`config.mk`:
```
export PLATFORM = asap7
export DESIGN_NAME = stream_pool2x2
export DESIGN_NICKNAME = d
export VERILOG_FILES = /design/src/rtl/stream_pool2x2.sv
export SDC_FILE = /design/constraint.sdc
export NUM_CORES = 1
export LEC_CHECK = 0
export ABC_AREA = 0
export BUFFER_PORTS_ARGS = -buffer_cell BUFx2_ASAP7_75t_R
export CAP_MARGIN = 20
export CORE_MARGIN = 1
export CORE_UTILIZATION = 57
export CORNER = TC
export CTS_CLUSTER_DIAMETER = 15
export DETAILED_ROUTE_END_ITERATION = 12
export GPL_TIMING_DRIVEN = 0
export PLACE_DENSITY = 0.82
export RECOVER_POWER = 50
export SLEW_MARGIN = 20
export SYNTH_ARGS = -nofsm -noshare
export SYNTH_HDL_FRONTEND = slang
export SYNTH_SLANG_ARGS = --single-unit
```
`constraint.sdc`:
```
# times in ps, capacitances in fF
create_clock -name clk -period 1214 [get_ports clk]
set_input_delay 60.7 -clock clk [delete_from_list [all_inputs] [get_ports clk]]
set_output_delay 60.7 -clock clk [all_outputs]
set_load 5 [all_outputs]
```
`src/rtl/stream_pool2x2.sv`:
```
// Streaming 2x2 stride-2 pooling (max or floor-average) over one raster-ordered channel.
// A one-row line buffer holds horizontal partials; results leave through a single-entry output register.
module stream_pool2x2 #(
  parameter int    DATA_W = 16,
  parameter int    IMG_W  = 28,
  parameter int    IMG_H  = 28,
  parameter string MODE   = "MAX"
) (
  input  logic              clk,
  input  logic              rst,
  input  logic [DATA_W-1:0] in_data,
  input  logic              in_valid,
  output logic              in_ready,
  output logic [DATA_W-1:0] out_data,
  output logic              out_valid,
  input  logic              out_ready,
  output logic              out_last
);

  localparam int CW     = $clog2(IMG_W);
  localparam int RW     = $clog2(IMG_H);
  localparam int LB_AW  = (IMG_W > 2) ? $clog2(IMG_W / 2) : 1;
  localparam int LB_D   = 1 << LB_AW;
  localparam int PW     = DATA_W + 1;
  localparam bit IS_AVG = (MODE == "AVG");

  if (!(MODE == "MAX" || MODE == "AVG")) begin : g_bad_mode
    $error("stream_pool2x2: MODE must be \"MAX\" or \"AVG\"");
  end
  if ((IMG_W < 2) || (IMG_W % 2 != 0) || (IMG_H < 2) || (IMG_H % 2 != 0)) begin : g_bad_size
    $error("stream_pool2x2: IMG_W and IMG_H must be even and at least 2");
  end

  logic        [CW-1:0]     col_r;
  logic        [RW-1:0]     row_r;
  logic signed [DATA_W-1:0] h_r;
  logic signed [PW-1:0]     lb_r [LB_D];
  logic        [DATA_W-1:0] out_data_r;
  logic                     out_valid_r;
  logic                     out_last_r;

  logic                     accept_s;
  logic                     col_odd_s;
  logic                     row_odd_s;
  logic                     col_end_s;
  logic                     row_end_s;
  logic                     lb_wr_s;
  logic                     load_s;
  logic        [LB_AW-1:0]  lb_idx_s;
  logic signed [PW-1:0]     h_x_s;
  logic signed [PW-1:0]     d_x_s;
  logic signed [PW-1:0]     q_s;
  logic signed [PW-1:0]     lb_rd_s;
  logic signed [PW:0]       sum4_s;
  logic        [DATA_W-1:0] res_s;

  assign in_ready  = !rst && !(out_valid_r && !out_ready);
  assign out_data  = out_data_r;
  assign out_valid = out_valid_r;
  assign out_last  = out_last_r;

  // Position decode, horizontal partial and pooled result for the current beat.
  always_comb begin
    accept_s  = in_valid && in_ready;
    col_odd_s = col_r[0];
    row_odd_s = row_r[0];
    col_end_s = (col_r == CW'(IMG_W - 1));
    row_end_s = (row_r == RW'(IMG_H - 1));
    lb_idx_s  = LB_AW'(col_r >> 1);
    lb_wr_s   = accept_s && col_odd_s && !row_odd_s;
    load_s    = accept_s && col_odd_s && row_odd_s;
    h_x_s     = {h_r[DATA_W-1], h_r};
    d_x_s     = {in_data[DATA_W-1], in_data};
    lb_rd_s   = lb_r[lb_idx_s];
    if (IS_AVG) begin
      q_s    = h_x_s + d_x_s;
      // Four-pixel sum is DATA_W+2 wide, so >>>2 always lands back in DATA_W bits.
      sum4_s = {q_s[PW-1], q_s} + {lb_rd_s[PW-1], lb_rd_s};
      res_s  = DATA_W'(sum4_s >>> 2);
    end else begin
      q_s    = (h_x_s > d_x_s) ? h_x_s : d_x_s;
      sum4_s = '0;
      res_s  = (q_s > lb_rd_s) ? DATA_W'(q_s) : DATA_W'(lb_rd_s);
    end
  end

  // Raster position counters and the even-column hold register.
  always_ff @(posedge clk) begin
    if (rst) begin
      col_r <= '0;
      row_r <= '0;
      h_r   <= '0;
    end else if (accept_s) begin
      if (!col_odd_s) begin
        h_r <= in_data;
      end
      if (col_end_s) begin
        col_r <= '0;
        row_r <= row_end_s ? '0 : row_r + RW'(1);
      end else begin
        col_r <= col_r + CW'(1);
      end
    end
  end

  // Line buffer of even-row horizontal partials; always written before it is read.
  always_ff @(posedge clk) begin
    if (lb_wr_s) begin
      lb_r[lb_idx_s] <= q_s;
    end
  end

  // Single-entry output register: load wins over drain, so load+drain has no bubble.
  always_ff @(posedge clk) begin
    if (rst) begin
      out_data_r  <= '0;
      out_valid_r <= 1'b0;
      out_last_r  <= 1'b0;
    end else if (load_s) begin
      out_data_r  <= res_s;
      out_valid_r <= 1'b1;
      out_last_r  <= row_end_s && col_end_s;
    end else if (out_valid_r && out_ready) begin
      out_valid_r <= 1'b0;
      out_last_r  <= 1'b0;
    end
  end

endmodule

```
==> impl_metrics.tcl, run 1 <==
set metrics [dict create \
    max-clock-path-buffers 3 \
    worst_pin_slew_ps 89.13 \
    ys_seq_elements 304 \
    vias 17160 \
    antennaDiodeCount 0 \
    track_usage 0.1369 \
    hold_path.class "primary input to flip-flop" \
    drv_slew 0 \
    cp-endpoint "out_data[11]$_SDFFE_PP0P_" \
    cp.arrival_ps 745 \
    die_w_microns 22.00 \
    dr.first_iter.drc_count 385 \
    nets 1946 \
    cp_max_fo 10 \
    area_growth_pct 7.441 \
    finalCriticalPeriod_ps 661.1 \
    syn_inst 1830 \
    rr_endpoint "out_data[11]$_SDFFE_PP0P_" \
    postCtsSetupRepairBufs 0 \
    critPathBufInv 4 \
    postSynthAreaPerCell_sq_um 0.1245 \
    relSlewSlack 0.7215 \
    wl_per_cell_microns 2.664 \
    crit_start "h_r[13]$_SDFFE_PP0P_" \
    grt_max_degree 12 \
    crit_type "flip-flop to flip-flop" \
    setup_tns_ps 0 \
    synth_area_leaders "DFFHQNx1, AO21x1, NOR2x1, OA211x2, NAND2x1" \
    skew_ps 9.924 \
    p_leak_nw 238.3 \
    final-setup-viol-count 0 \
    dr.pass1.iters 4 \
    ctsHtreeMaxLevel 2 \
    io_pins 39 \
    synth-main-ff-cell "DFFHQNx1" \
    io_buffers 37 \
    crit_path_end_kind "flip-flop" \
    rsz0062_at_grt "false" \
    ys_types 46 \
    coreArea_sq_um 392.7 \
    seq_area_frac_synth 0.3890 \
    postRouteWirelength_microns 5581 \
    cts_buffers 38 \
    clock-root-buffer "BUFx4" \
    worst_path_most_repeated_cell "BUFx2" \
    wirelength_m2_microns 1943 \
    cp_cell_sequence "XNOR2x1, OR5x1, NOR3x1, AO22x1, AO21x1, BUFx2, BUFx2, AO21x1, BUFx2, AOI221x1, OA221x2, NAND3x1, BUFx2, AO21x1, AO32x2" \
    fillers 2016 \
    r2r_start "h_r[13]$_SDFFE_PP0P_" \
    netlist.area_leader.share 0.3890 \
    async_reset_ff_frac 0 \
    initial_core_util 0.5803 \
    dr_wl_m4_microns 834 \
    outcome "complete, no violations" \
    dieArea_sq_um 483.8 \
    final_layout_size_suffix_gt1_frac 0.3104 \
    gr-total-overflow 0 \
    drv_cap 0 \
    cp_top_family "compound AO/OA/AOI/OAI gates" \
    critPathMaxStageDelay_ps 65 \
    antenna_left 0 \
    cts.reportedPaths.clkPinSlew_ps 16 \
    grt_pass1_vias 15050 \
    r2r_setup_slack_ps 553 \
    yosys_warnings 1 \
    die_h_microns 22.00 \
    crit_slowest_cell "DFFHQNx1" \
    clk_latency_ps 103 \
    avgViaCountPerCell 8.190 \
    r2r_cells 15 \
    worstSetupPathDepth 15 \
    grt_pass1_wl_microns 8208 \
    max_freq_mhz 1513 \
    gp_congestion 0.6401 \
    critPathRequiredTime_ps 1298 \
    numClockSinks 304 \
    period_share 0.5445 \
    hold_viol_final 0 \
    placementRows 73 \
    hpwl_microns 4189 \
    synth_nets 1850 \
    drc 0 \
    start_kind "flip-flop" \
    synth.cell_area_sq_um 227.9 \
    holdWs_ps 11.84 \
    yosys.area.top_type "DFFHQNx1" \
    cts_tree "built" \
    wl_m3_microns 2636 \
    vdd_ir_drop_max_uv 954.4 \
    synth_common_cells "AO21x1, DFFHQNx1, NOR2x1" \
    powerDensity_nw_per_um2 2883 \
]
[layout by cell type, fill, tap and decap left out, types with 6 or more instances in the layout]
cell type / instances
AND2x2: 23
AND3x1: 41
AND4x1: 6
AO211x2: 20
AO21x1: 305
AO32x1: 7
AO32x2: 8
BUFx2: 214
BUFx4f: 10
BUFx8: 34
DFFHQNx1: 304
INVx1: 178
NAND2x1: 157
NOR2x1: 234
OA211x2: 166
OA21x2: 57
OA31x2: 14
OAI21x1: 17
OR2x2: 19
OR3x1: 62
XNOR2x2: 6
[state kept, by name (all words and copies together) (netlist names), named ones only]
register / cells
lb_r: 256
h_r: 16
out_data: 16
col_r: 5
row_r: 5
out_last: 1
out_valid: 1
[cells by family (layout without fill, tap and decap cells)]
group	after synthesis	in the layout	share of synthesized area
xor gates and xnor gates	14	14	0.01004
DFF	304	304	0.3890
buffers and inverters	334	453	0.08739
and+or+nand+nor	554	554	0.2151
adders and majority gates	5	5	0.002879
AOI/OAI and AO/OA	619	619	0.2956
[area by class of cell]
class	count	area (sq um)	area share
Inverter	178	7.786	0.03180
Buffer	156	11.80	0.04817
Clock inverter	2	0.1895	0.0007741
Sequential cell	304	88.65	0.3620
Tap cell	146	4.257	0.01739
Multi-Input combinational cell	1192	119.3	0.4872
Clock buffer	61	8.806	0.03597
Timing Repair Buffer	56	4.082	0.01667
[tightest hold or removal path, delay by kind of cell]
family	cells	cell delay (ps)
buffers and inverters	2	30
AOI/OAI and AO/OA	1	24
and+or+nand+nor	1	10
[how the worst min path moves through the flow]
| stage | start | end | slack [ps] | cells past startpoint |
|---|---|---|---|---|
| finish | out_ready | out_valid$_SDFFE_PP0P_ | 12 | 4 |
| global route | out_ready | out_valid$_SDFFE_PP0P_ | 6 | 4 |
| CTS | in_data[1] | h_r[1]$_SDFFE_PP0P_ | 0.08 | 2 |
| detailed placement | lb_r[7][4]$_DFFE_PP_ | lb_r[7][4]$_DFFE_PP_ | 65 | 2 |
| global placement | lb_r[7][4]$_DFFE_PP_ | lb_r[7][4]$_DFFE_PP_ | 65 | 2 |
| floorplan | rst | out_last$_SDFFE_PP0P_ | 58 | 1 |
[report_power, final]
part	internal (W)	leakage (nW)	switching (W)
clock network	0.000134	11.7	0.000108
logic	0.0000690	161	0.0000737
registers	0.000313	65.4	0.00000833
[layer usage]
| metal | GRT usage | part of all wire |
|---|---|---|
| M2 | 0.3232 | 0.35 |
| M3 | 0.2757 | 0.47 |
| M4 | 0.03551 | 0.15 |
| M5 | 0.03247 | 0.030 |
| M6 | 0 | 0 |
| M7 | 0 | 0 |
[metrics by stage]
step	total power [W]	utilization	instances	setup WS (ps)	cell area, sq um
final	0.0007060	0.6235	2095	552.9	244.9
after global routing	0.0007196	0.6235	2095	539.0	244.9
after CTS	0.0007042	0.6239	2092	574.5	245.0
after detailed placement	0.0004711	0.5980	2013	576.4	234.9
after global placement	0.0004694	0.5980	2013	578.4	234.9
after floorplan	0.0004511	-	1830	661.6	227.9
[repair_timing]
item | in CTS | in global routing
hold endpoints to repair | 15 | 3
gates resized for setup | 0 | 0
hold buffers | 16 | 3
Power figures use the tool's default switching activity.
==> run 2, diff against run 1 <==
- ABC_AREA: 0 -> 1
- PLACE_DENSITY: 0.82 -> 0.85
- clock period: 1214 -> 600 ps (I/O delays scaled with it)
==> impl_metrics.tcl, run 2 <==
set metrics [dict create \
    antennaDiodeCount 0 \
    avgViaCountPerCell 7.921 \
    clock-root-buffer "BUFx4" \
    utilization 0.6182 \
    cts.reportedPaths.clkPinSlew_ps 17 \
    hold_viol_final 0 \
    worst_path_most_repeated_cell "AOI21x1" \
    netlist.area_leader.share 0.3652 \
    relSlewSlack 0.6744 \
    p_leak_nw 243.8 \
    die_h_microns 22.64 \
    synth-main-ff-cell "DFFHQNx1" \
    grt_pass1_wl_microns 8778 \
    coreArea_sq_um 422.2 \
    synth_area_leaders "DFFHQNx1, AO21x1, NOR2x1, NAND2x1, AOI21x1" \
    postSynthAreaPerCell_sq_um 0.1219 \
    vias 18030 \
    critPathMaxStageDelay_ps 64 \
    outcome "complete, no violations" \
    io_buffers 26 \
    ctsHtreeMaxLevel 2 \
    setup_tns_ps 0 \
    drc 0 \
    drv_slew 0 \
    gp_congestion 0.6198 \
    grt_pass1_vias 16330 \
    placementRows 76 \
    powerDensity_nw_per_um2 5828 \
    start_kind "flip-flop" \
    final-setup-viol-count 0 \
    crit_path_end_kind "flip-flop" \
    dr.pass1.iters 4 \
    hold_path.class "primary input to flip-flop" \
    clk_latency_ps 101 \
    nets 2119 \
    area_growth_pct 7.532 \
    vdd_ir_drop_max_uv 2737 \
    syn_inst 1991 \
    cts_buffers 37 \
    wl_per_cell_microns 2.561 \
    mostFrequentLayoutCells "AO21x1, NOR2x1, DFFHQNx1, BUFx2, NAND2x1" \
    drv_cap 0 \
    cp_max_fo 10 \
    post-route-cell-area_sq_um 261.0 \
    die_w_microns 22.64 \
    largest_reg_flops 256 \
    cts_tree "built" \
    crit_type "flip-flop to flip-flop" \
    dr.first_iter.drc_count 310 \
    cp.arrival_ps 674 \
    synth.most_common_cell "AO21x1" \
    cp_top_family "compound AO/OA/AOI/OAI gates" \
    cp_cell_sequence "BUFx2, BUFx2, BUFx2, AO21x1, AOI21x1, OR3x1, AOI22x1, OAI21x1, AOI22x1, AOI21x1, NAND2x1, NAND2x1, NAND3x1, BUFx4f, AOI21x1, OAI21x1, AOI21x1" \
    initial_core_util 0.5749 \
    ys_types 31 \
    io_pins 39 \
    antenna_left 0 \
    max-clock-path-buffers 3 \
    synth_common_cells "AO21x1, NOR2x1, DFFHQNx1" \
    dieArea_sq_um 512.3 \
    final_common_cell "AO21x1" \
    seq_area_frac_synth 0.3652 \
    largest_register "lb_r" \
    grt_max_degree 12 \
    skew_ps 9.034 \
    yosys_warnings 1 \
    synth_nets 2011 \
    hpwl_microns 4305 \
    rsz0062_at_grt "false" \
    async_reset_ff_frac 0 \
    crit_slowest_cell "DFFHQNx1" \
    finalCriticalPeriod_ps 585.4 \
    max_freq_mhz 1708 \
    synth.cell_area_sq_um 242.7 \
    critPathBufInv 4 \
    postRouteWirelength_microns 5829 \
    worst_pin_slew_ps 104.2 \
    ys_seq_elements 304 \
    critPathRequiredTime_ps 688 \
    period_share 0.9757 \
    numClockSinks 304 \
    gr-total-overflow 0 \
    final_layout_size_suffix_gt1_frac 0.1822 \
    track_usage 0.1360 \
    placed_area_sq_um 249.1 \
    yosys.area.top_type "DFFHQNx1" \
]
==> run 2: final cells by class <==
class | instances | area, sq um
well taps | 152 | 4.432
inverters | 107 | 4.709
flip-flops and latches | 304 | 88.65
fillers | 2108 | 161.2
repair buffers | 69 | 5.059
plain buffers | 165 | 13.73
clock inverters | 2 | 0.1895
clock buffers | 62 | 9.010
multi-input cells | 1415 | 135.2
==> run 2: worst reg2reg max path, delay by kind of cell, from the launching register on <==
| kind | cells | stage delay [ps] |
|---|---|---|
| AOI/OAI and AO/OA | 9 | 203 |
| and+or+nand+nor | 4 | 114 |
| DFF | 1 | 64 |
| buffers and inverters | 4 | 194 |
==> run 2: layer usage <==
layer / routed length [microns] / part of all wire / global-route usage / up-vias
M1: - / - / - / 6775
M5: 158 / 0.027 / 0.02823 / 10
M3: 2895 / 0.50 / 0.2867 / 1433
M7: 7 / 0.0012 / 0.0008809 / -
M6: 8 / 0.0014 / 0 / 4
M4: 861 / 0.15 / 0.04066 / 155
M2: 1898 / 0.33 / 0.3041 / 9652
==> run 2: timing repair <==
| action | CTS | global route |
|---|---|---|
| gates resized for setup | 0 | 6 |
| hold buffers | 39 | 2 |
| endpoints found under the hold margin | 33 | 3 |
| setup buffers | 0 | 2 |
| setup endpoints to repair | 0 | 10 |
==> run 2: worst paths after layout <==
| check | from | endpoint | slack [ps] | cells past startpoint |
|---|---|---|---|---|
| setup / recovery | flip-flop | out_data[11]$_SDFFE_PP0P_ | 15 | 17 |
| hold / removal | in_data[12] | h_r[12]$_SDFFE_PP0P_ | 7 | 4 |
| setup reg to reg | flip-flop | out_data[11]$_SDFFE_PP0P_ | 15 | 17 |
| hold reg to reg | out_data[0]$_SDFFE_PP0P_ | out_data[0]$_SDFFE_PP0P_ | 67 | 2 |
==> run 2: through the flow <==
stage	hold slack, ps	power, W	setup slack (ps)	std cells
2_1_floorplan	49.40	0.0009896	77.69	1991
3_3_place_gp	67.08	0.001030	12.33	2169
3_5_place_dp	66.88	0.001035	8.934	2169
4_1_cts	0.1336	0.001516	3.075	2272
5_1_grt	0.5836	0.001555	0.9315	2276
6_report	6.519	0.001521	14.57	2276
==> run 2: cells by family (layout without fill, tap and decap cells) <==
family          Yosys count  count (layout)  share of synthesized area
compound gates          764             764                     0.3038
xor+xnor                 25              25                    0.01724
fa+ha+maj                 3               3                   0.001622
buf+inv                 272             405                    0.07574
flops                   304             304                     0.3652
simple gates            623             623                     0.2364
==> run 2: power by group <==
group / internal [W] / total (W) / switching (W)
combinational: 0.000142 / 0.000384 / 0.000242
sequential: 0.000629 / 0.000641 / 0.0000119
clock: 0.000277 / 0.000496 / 0.000219
